File: config.mk
export PLATFORM = asap7
export DESIGN_NAME = load_align_unit_flat
export DESIGN_NICKNAME = d
export VERILOG_FILES = /design/src/rtl/load_align_unit_if.sv /design/src/rtl/load_align_unit.sv /design/src/flat_wrapper.sv
export SDC_FILE = /design/constraint.sdc
export NUM_CORES = 1
export LEC_CHECK = 0
export BUFFER_PORTS_ARGS = -buffer_cell BUFx3_ASAP7_75t_R
export CAP_MARGIN = 30
export CORE_ASPECT_RATIO = 0.6
export CORE_MARGIN = 3
export CORE_UTILIZATION = 43
export CORNER = TC
export CTS_CLUSTER_SIZE = 25
export DETAILED_ROUTE_END_ITERATION = 12
export PLACE_DENSITY_LB_ADDON = 0.25
export SLEW_MARGIN = 20
export SYNTH_ARGS = -nofsm -noshare
export SYNTH_HDL_FRONTEND = slang
export SYNTH_SLANG_ARGS = --single-unit
File: constraint.sdc
# times in ps, capacitances in fF
create_clock -name clk -period 368 [get_ports clk]
set_clock_uncertainty 20 [all_clocks]
set_input_delay 73.6 -clock clk [delete_from_list [all_inputs] [get_ports clk]]
set_output_delay 73.6 -clock clk [all_outputs]
set_load 2 [all_outputs]
File: src/rtl/load_align_unit_if.sv
// Handshake bundle for load_align_unit: load request, cache read port and writeback result.
// The slave modport is the unit itself; the master modport is its environment.
interface load_align_unit_if #(
  parameter int XLEN  = 32,
  parameter int TAG_W = 5
);
  logic             ld_valid;
  logic             ld_ready;
  logic [XLEN-1:0]  ld_addr;
  logic [2:0]       ld_type;
  logic [TAG_W-1:0] ld_tag;

  logic             mem_req_valid;
  logic             mem_req_ready;
  logic [XLEN-1:0]  mem_req_addr;
  logic             mem_rsp_valid;
  logic [XLEN-1:0]  mem_rsp_data;

  logic             wb_valid;
  logic             wb_ready;
  logic [XLEN-1:0]  wb_data;
  logic [TAG_W-1:0] wb_tag;
  logic             wb_fault;

  modport slave (
    input  ld_valid, ld_addr, ld_type, ld_tag,
    input  mem_req_ready, mem_rsp_valid, mem_rsp_data,
    input  wb_ready,
    output ld_ready, mem_req_valid, mem_req_addr,
    output wb_valid, wb_data, wb_tag, wb_fault
  );

  modport master (
    output ld_valid, ld_addr, ld_type, ld_tag,
    output mem_req_ready, mem_rsp_valid, mem_rsp_data,
    output wb_ready,
    input  ld_ready, mem_req_valid, mem_req_addr,
    input  wb_valid, wb_data, wb_tag, wb_fault
  );
endinterface

File: src/rtl/load_align_unit.sv
// Sequential load aligner: issues one or two aligned cache reads, merges, shifts and extends.
// LOAD_MISALIGN_SPLIT_EN: when defined, word-crossing loads are split; otherwise they fault.
module load_align_unit #(
  parameter int XLEN  = 32,
  parameter int TAG_W = 5
) (
  input logic              clk,
  input logic              rst_n,
  load_align_unit_if.slave bus
);
  localparam int BYTES = XLEN / 8;
  localparam int OFF_W = $clog2(BYTES);

  // Load type codes (funct3 layout, NOREGWRITE on the spare code).
  localparam logic [2:0] LT_LB  = 3'd0;
  localparam logic [2:0] LT_LH  = 3'd1;
  localparam logic [2:0] LT_LW  = 3'd2;
  localparam logic [2:0] LT_LD  = 3'd3;
  localparam logic [2:0] LT_LBU = 3'd4;
  localparam logic [2:0] LT_LHU = 3'd5;
  localparam logic [2:0] LT_LWU = 3'd6;

`ifdef LOAD_MISALIGN_SPLIT_EN
  typedef enum logic [2:0] {IDLE, REQ0, WAIT0, REQ1, WAIT1, RESP} state_t;
`else
  typedef enum logic [2:0] {IDLE, REQ0, WAIT0, RESP} state_t;
`endif

  typedef struct packed {
    logic       legal;
    logic       sgn;
    logic [3:0] size;
  } ld_info_t;

  localparam logic IS64 = (XLEN == 64) ? 1'b1 : 1'b0;

  function automatic ld_info_t decode(input logic [2:0] t);
    ld_info_t i;
    i = '0;
    case (t)
      LT_LB:   i = '{1'b1, 1'b1, 4'd1};
      LT_LH:   i = '{1'b1, 1'b1, 4'd2};
      LT_LW:   i = '{1'b1, 1'b1, 4'd4};
      LT_LBU:  i = '{1'b1, 1'b0, 4'd1};
      LT_LHU:  i = '{1'b1, 1'b0, 4'd2};
      LT_LWU:  i = '{IS64, 1'b0, 4'd4};
      LT_LD:   i = '{IS64, 1'b0, 4'd8};
      default: i = '0;
    endcase
    return i;
  endfunction

  state_t           state;
  logic [OFF_W-1:0] off_q;
  logic [3:0]       size_q;
  logic             sgn_q;
  logic [TAG_W-1:0] tag_q;
`ifdef LOAD_MISALIGN_SPLIT_EN
  logic             cross_q;
  logic [XLEN-1:0]  beat0;
`endif

  ld_info_t         req_info;
  logic [OFF_W-1:0] req_off;
  logic             req_cross;
  logic [XLEN-1:0]  req_aligned;

  logic [2*XLEN-1:0] merged;
  logic [XLEN-1:0]   shifted;
  logic [XLEN-1:0]   mask;
  logic              sbit;
  logic [XLEN-1:0]   result;

  assign bus.ld_ready = (state == IDLE) || (state == RESP && bus.wb_ready);

  always_comb begin
    req_info    = decode(bus.ld_type);
    req_off     = bus.ld_addr[OFF_W-1:0];
    req_cross   = req_info.legal && ((5'(req_off) + 5'(req_info.size)) > 5'(BYTES));
    req_aligned = {bus.ld_addr[XLEN-1:OFF_W], {OFF_W{1'b0}}};
  end

  // The final beat is consumed straight off the response bus; only beat0 needs a register.
  always_comb begin
    // NOTE: every always_comb output gets a default first so no path can infer a latch.
    mask = '1;
    sbit = 1'b0;
`ifdef LOAD_MISALIGN_SPLIT_EN
    merged = (state == WAIT1) ? {bus.mem_rsp_data, beat0} : {{XLEN{1'b0}}, bus.mem_rsp_data};
`else
    merged = {{XLEN{1'b0}}, bus.mem_rsp_data};
`endif
    shifted = XLEN'(merged >> {off_q, 3'b000});
    case (size_q)
      4'd1:    begin mask = XLEN'(8'hFF);         sbit = shifted[7];  end
      4'd2:    begin mask = XLEN'(16'hFFFF);      sbit = shifted[15]; end
      4'd4:    begin mask = XLEN'(32'hFFFF_FFFF); sbit = shifted[31]; end
      default: begin mask = '1;                   sbit = 1'b0;        end
    endcase
    result = (shifted & mask) | ((sgn_q && sbit) ? ~mask : '0);
  end

  always_ff @(posedge clk or negedge rst_n) begin
    if (!rst_n) begin
      // NOTE: sequential state uses non-blocking assignments so every register samples pre-edge values.
      state             <= IDLE;
      off_q             <= '0;
      size_q            <= '0;
      sgn_q             <= 1'b0;
      tag_q             <= '0;
`ifdef LOAD_MISALIGN_SPLIT_EN
      cross_q           <= 1'b0;
      beat0             <= '0;
`endif
      bus.mem_req_valid <= 1'b0;
      bus.mem_req_addr  <= '0;
      bus.wb_valid      <= 1'b0;
      bus.wb_data       <= '0;
      bus.wb_tag        <= '0;
      bus.wb_fault      <= 1'b0;
    end else begin
      case (state)
        REQ0: if (bus.mem_req_ready) begin
          bus.mem_req_valid <= 1'b0;
          state             <= WAIT0;
        end
        WAIT0: if (bus.mem_rsp_valid) begin
`ifdef LOAD_MISALIGN_SPLIT_EN
          if (cross_q) begin
            beat0             <= bus.mem_rsp_data;
            bus.mem_req_valid <= 1'b1;
            bus.mem_req_addr  <= bus.mem_req_addr + XLEN'(BYTES);
            state             <= REQ1;
          end else begin
            bus.wb_valid <= 1'b1;
            bus.wb_data  <= result;
            bus.wb_tag   <= tag_q;
            state        <= RESP;
          end
`else
          bus.wb_valid <= 1'b1;
          bus.wb_data  <= result;
          bus.wb_tag   <= tag_q;
          state        <= RESP;
`endif
        end
`ifdef LOAD_MISALIGN_SPLIT_EN
        REQ1: if (bus.mem_req_ready) begin
          bus.mem_req_valid <= 1'b0;
          state             <= WAIT1;
        end
        WAIT1: if (bus.mem_rsp_valid) begin
          bus.wb_valid <= 1'b1;
          bus.wb_data  <= result;
          bus.wb_tag   <= tag_q;
          state        <= RESP;
        end
`endif
        RESP: if (bus.wb_ready) begin
          bus.wb_valid <= 1'b0;
          state        <= IDLE;
        end
        default: ;
      endcase

      // Acceptance overrides the RESP exit so back-to-back loads need no bubble.
      if (bus.ld_valid && bus.ld_ready) begin
        off_q        <= req_off;
        size_q       <= req_info.size;
        sgn_q        <= req_info.sgn;
        tag_q        <= bus.ld_tag;
        bus.wb_data  <= '0;
        bus.wb_fault <= 1'b0;
`ifdef LOAD_MISALIGN_SPLIT_EN
        cross_q      <= req_cross;
`endif
        if (!req_info.legal) begin
          bus.wb_valid <= 1'b1;
          bus.wb_tag   <= bus.ld_tag;
          state        <= RESP;
        end
`ifndef LOAD_MISALIGN_SPLIT_EN
        else if (req_cross) begin
          bus.wb_valid <= 1'b1;
          bus.wb_tag   <= bus.ld_tag;
          bus.wb_fault <= 1'b1;
          state        <= RESP;
        end
`endif
        else begin
          bus.wb_valid      <= 1'b0;
          bus.mem_req_valid <= 1'b1;
          bus.mem_req_addr  <= req_aligned;
          state             <= REQ0;
        end
      end
    end
  end
endmodule

File: src/flat_wrapper.sv
// flat-port wrapper written by rule: the top's interface ports become plain ports
module load_align_unit_flat 
#(
  parameter int XLEN  = 32,
  parameter int TAG_W = 5
)
  (clk, rst_n, bus_ld_valid, bus_ld_addr, bus_ld_type, bus_ld_tag, bus_mem_req_ready, bus_mem_rsp_valid, bus_mem_rsp_data, bus_wb_ready, bus_ld_ready, bus_mem_req_valid, bus_mem_req_addr, bus_wb_valid, bus_wb_data, bus_wb_tag, bus_wb_fault);
  load_align_unit_if #(.XLEN(XLEN), .TAG_W(TAG_W)) bus_i ();
  input logic clk;
  input logic rst_n;
  input wire logic [$bits(bus_i.ld_valid)-1:0] bus_ld_valid;
  input wire logic [$bits(bus_i.ld_addr)-1:0] bus_ld_addr;
  input wire logic [$bits(bus_i.ld_type)-1:0] bus_ld_type;
  input wire logic [$bits(bus_i.ld_tag)-1:0] bus_ld_tag;
  input wire logic [$bits(bus_i.mem_req_ready)-1:0] bus_mem_req_ready;
  input wire logic [$bits(bus_i.mem_rsp_valid)-1:0] bus_mem_rsp_valid;
  input wire logic [$bits(bus_i.mem_rsp_data)-1:0] bus_mem_rsp_data;
  input wire logic [$bits(bus_i.wb_ready)-1:0] bus_wb_ready;
  output wire logic [$bits(bus_i.ld_ready)-1:0] bus_ld_ready;
  output wire logic [$bits(bus_i.mem_req_valid)-1:0] bus_mem_req_valid;
  output wire logic [$bits(bus_i.mem_req_addr)-1:0] bus_mem_req_addr;
  output wire logic [$bits(bus_i.wb_valid)-1:0] bus_wb_valid;
  output wire logic [$bits(bus_i.wb_data)-1:0] bus_wb_data;
  output wire logic [$bits(bus_i.wb_tag)-1:0] bus_wb_tag;
  output wire logic [$bits(bus_i.wb_fault)-1:0] bus_wb_fault;
  assign bus_i.ld_valid = bus_ld_valid;
  assign bus_i.ld_addr = bus_ld_addr;
  assign bus_i.ld_type = bus_ld_type;
  assign bus_i.ld_tag = bus_ld_tag;
  assign bus_i.mem_req_ready = bus_mem_req_ready;
  assign bus_i.mem_rsp_valid = bus_mem_rsp_valid;
  assign bus_i.mem_rsp_data = bus_mem_rsp_data;
  assign bus_i.wb_ready = bus_wb_ready;
  assign bus_ld_ready = bus_i.ld_ready;
  assign bus_mem_req_valid = bus_i.mem_req_valid;
  assign bus_mem_req_addr = bus_i.mem_req_addr;
  assign bus_wb_valid = bus_i.wb_valid;
  assign bus_wb_data = bus_i.wb_data;
  assign bus_wb_tag = bus_i.wb_tag;
  assign bus_wb_fault = bus_i.wb_fault;
  load_align_unit #(.XLEN(XLEN), .TAG_W(TAG_W)) u_core (.clk(clk), .rst_n(rst_n), .bus(bus_i));
endmodule
==> results.yml <==
synth:
  synth.most_common_cell: "DFFASRHQNx1"
  async_reset_ff_share_pct: 100.0
  synth_top_area_cell: "DFFASRHQNx1"
  synth_top_flop_cell: "DFFASRHQNx1"
  avgSynthCellArea_sq_um: 0.1425
  yosys_warnings: 1
  synth_cell_type_count: 36
  synth_top_area_share_pct: 49.55
  netlist_area_sq_um: 64.27
  synth_commonest_cells: "DFFASRHQNx1, INVx1, AND2x2"
  ys_ff_latch: 84
  synth_seq_area_share_pct: 49.55
  synthTopCellsByArea: "DFFASRHQNx1, AND2x2, AO21x1, INVx1, AO221x1"
  synth_cells: 451
sta:
  worst_slew_pin_slew_ps: 126.8
  fin_crit_ps: 343.9
  setup_viol: 0
  fin_crit_sh_pct: 93.45
  hold_violations: 1
  rsz0062_at_grt: "false"
  report.final.slew_viol_count: 0
  max_freq_ghz: 2.908
  slew_headroom_pct: 60.37
  whs_ps: -0.4131
  tns_ps: 0
power:
  pwr-share-comb_pct: 55.4
  ir_drop_v: 0.004890
  p_int_w: 0.0008494
  finalPower_w: 0.001375
  power_frac_seq_pct: 33.5
  p_leak_nw: 61.75
  power_frac_clock_pct: 11.1
  power_density_mw_per_mm2: 16510
  p_sw_w: 0.0005258
  switching_share_pct: 38.23
grt:
  grt.total_usage_pct: 6.332
  grt_use_m4_pct: 3.491
  grt_pass1_wl_um: 2700
  grt_pass1_vias: 4654
  grt.m2_usage_pct: 14.06
  grt_max_degree: 42
  grt_overflow: 0
  m3_usage_pct: 10.46
  grt-busiest-layer: "M2"
placement:
  portBuffers: 148
  gp_congestion: 0.5674
  dp_hpwl_um: 1507
clocking:
  cts_buffers: 9
  postCtsSetupBuffers: 0
  h-tree-depth: 3
  cts_tree: "built"
  cts-root-buf: "BUFx4"
  clock_latency_ps: 64
  cts-resized-gates: 0
  clock_path_buffers: 2
  cts_hold_buf: 0
  numClockSinks: 84
  clkTransAtPathRegs_ps: 27
worst_setup_path:
  crit_required_ps: 395
  cp_max_fo: 12
  cp.arrival_ps: 371
  reg2reg_to: "u_core.bus.wb_data[25]"
  crit_type: "flip-flop to flip-flop"
  worst_setup_path_end_kind: "flip-flop"
  start_kind: "flip-flop"
  r2r_cells: 6
  reg2reg_slack_ps: 24
  r2r_start: "u_core.state[1]"
die:
  row_count: 34
  core_region_area_sq_um: 144.3
  die-area_sq_um: 337.0
  die_h_um: 15.47
  initial_core_util_pct: 44.55
  io-pin-count: 151
  die_w_um: 21.78
final_layout:
  register_area_sq_um: 31.84
  antennaDiodeCount: 0
  fillers: 750
  drive_above_1_share_pct: 43.23
  area_growth_syn_to_layout_pct: 29.58
  fin_util_pct: 57.73
  fin_nets: 760
  multi_input_area_sq_um: 26.20
status:
  outcome: "finished with violations"
  violations: "hold timing"
route:
  via_count: 5147
  avgViaCountPerCell: 6.817
  drtIter0Drc: 175
  route.detailed.drc: 0
  dr.pass1.iters: 4
  post_drt_wl_per_cell_um: 2.434
  totalWireLength_um: 1838
  ant_nets: 0
worst_hold_path:
  hold_path.class: "input port to async pin"
flow_run:
  max_cap_viol_count: 0
## sequential cells by signal, indices dropped and copies added, names as in the netlist
| signal | count |
|---|---|
| u_core.bus.mem_req_addr | 30 |
| u_core.bus.mem_req_valid | 1 |
| u_core.bus.wb_data | 32 |
| u_core.bus.wb_fault | 1 |
| u_core.bus.wb_tag | 5 |
| u_core.bus.wb_valid | 1 |
| u_core.off_q | 2 |
| u_core.sgn_q | 1 |
| u_core.size_q | 4 |
| u_core.state | 2 |
| u_core.tag_q | 5 |
## stage by stage
step | setup slack [ps] | hold slack, ps | cell area, sq um | cells
floorplan | 86.99 | 32.44 | 67.94 | 535
global placement | 38.39 | 46.01 | 81.68 | 738
detailed placement | 33.45 | 46.28 | 81.68 | 738
CTS | 6.946 | 3.215 | 83.19 | 754
global route | 13.37 | 0.4614 | 83.28 | 755
finish | 24.09 | -0.4131 | 83.28 | 755
## how the worst max path moves through the flow
stage	startpoint	endpoint	slack (ps)	cells past startpoint
after floorplan	u_core.state[1]	u_core.size_q[3]	87	6
after global placement	u_core.state[1]	u_core.bus.wb_data[26]	38	6
after detailed placement	u_core.state[1]	u_core.bus.wb_data[24]	33	6
after CTS	u_core.state[0]	bus_ld_ready	7	5
after global routing	u_core.state[0]	bus_ld_ready	13	5
final	u_core.state[1]	u_core.bus.wb_data[25]	24	6
## critical path: stages, from the launching register on
cell and delay (ps):
DFFASRHQNx1 81, BUFx3 37, INVx5 11, AND3x2 44
AND4x2 57, AND2x2 38, AO221x2 35
## kinds of logic (layout without fill, tap and decap cells)
family | Yosys count | count (layout) | synth area share (%)
AOI/OAI and AO/OA | 136 | 136 | 23.98
and+or+nand+nor | 120 | 120 | 16.79
buffers and inverters | 109 | 261 | 9.551
DFF | 84 | 84 | 49.55
other | 2 | 86 | 0.1361
## metal layers
layer | up-vias | share of wire (%) | wire, um
M7 | - | 0 | 0
M4 | 96 | 15 | 282
M5 | 0 | 9.1 | 168
M3 | 459 | 39 | 726
M2 | 2712 | 36 | 661
M6 | 0 | 0 | 0
M1 | 1880 | - | -
## final cells by class
class                   count  area share (%)
flip-flops and latches     84           38.24
multi-input cells         256           31.46
repair buffers            161           17.05
inverters                  84           4.534
tie cells                  86           4.517
well taps                  68           2.381
clock buffers              11           1.278
clock inverters             5          0.5427
## cell usage in the layout (no fill, tap or decap), types with 10 or more instances in the layout
cell	Yosys	final
AO21x2	10	10
NAND2x1	13	13
BUFx3	6	159
AO221x1	19	19
TIEHIx1	1	84
INVx1	82	82
OA21x2	11	11
AND2x2	59	59
DFFASRHQNx1	84	84
OR2x2	19	19
AO221x2	10	10
AO21x1	51	51
## power groups by stage
stage | Clock [W] | Sequential [W] | Combinational [W]
floorplan | 0 | 0.000461 | 0.000541
global placement | 0 | 0.000469 | 0.000757
detailed placement | 0 | 0.000471 | 0.000764
CTS | 0.000157 | 0.000463 | 0.000767
global route | 0.000164 | 0.000467 | 0.000803
finish | 0.000153 | 0.000461 | 0.000761
Power figures use the tool's default switching activity.
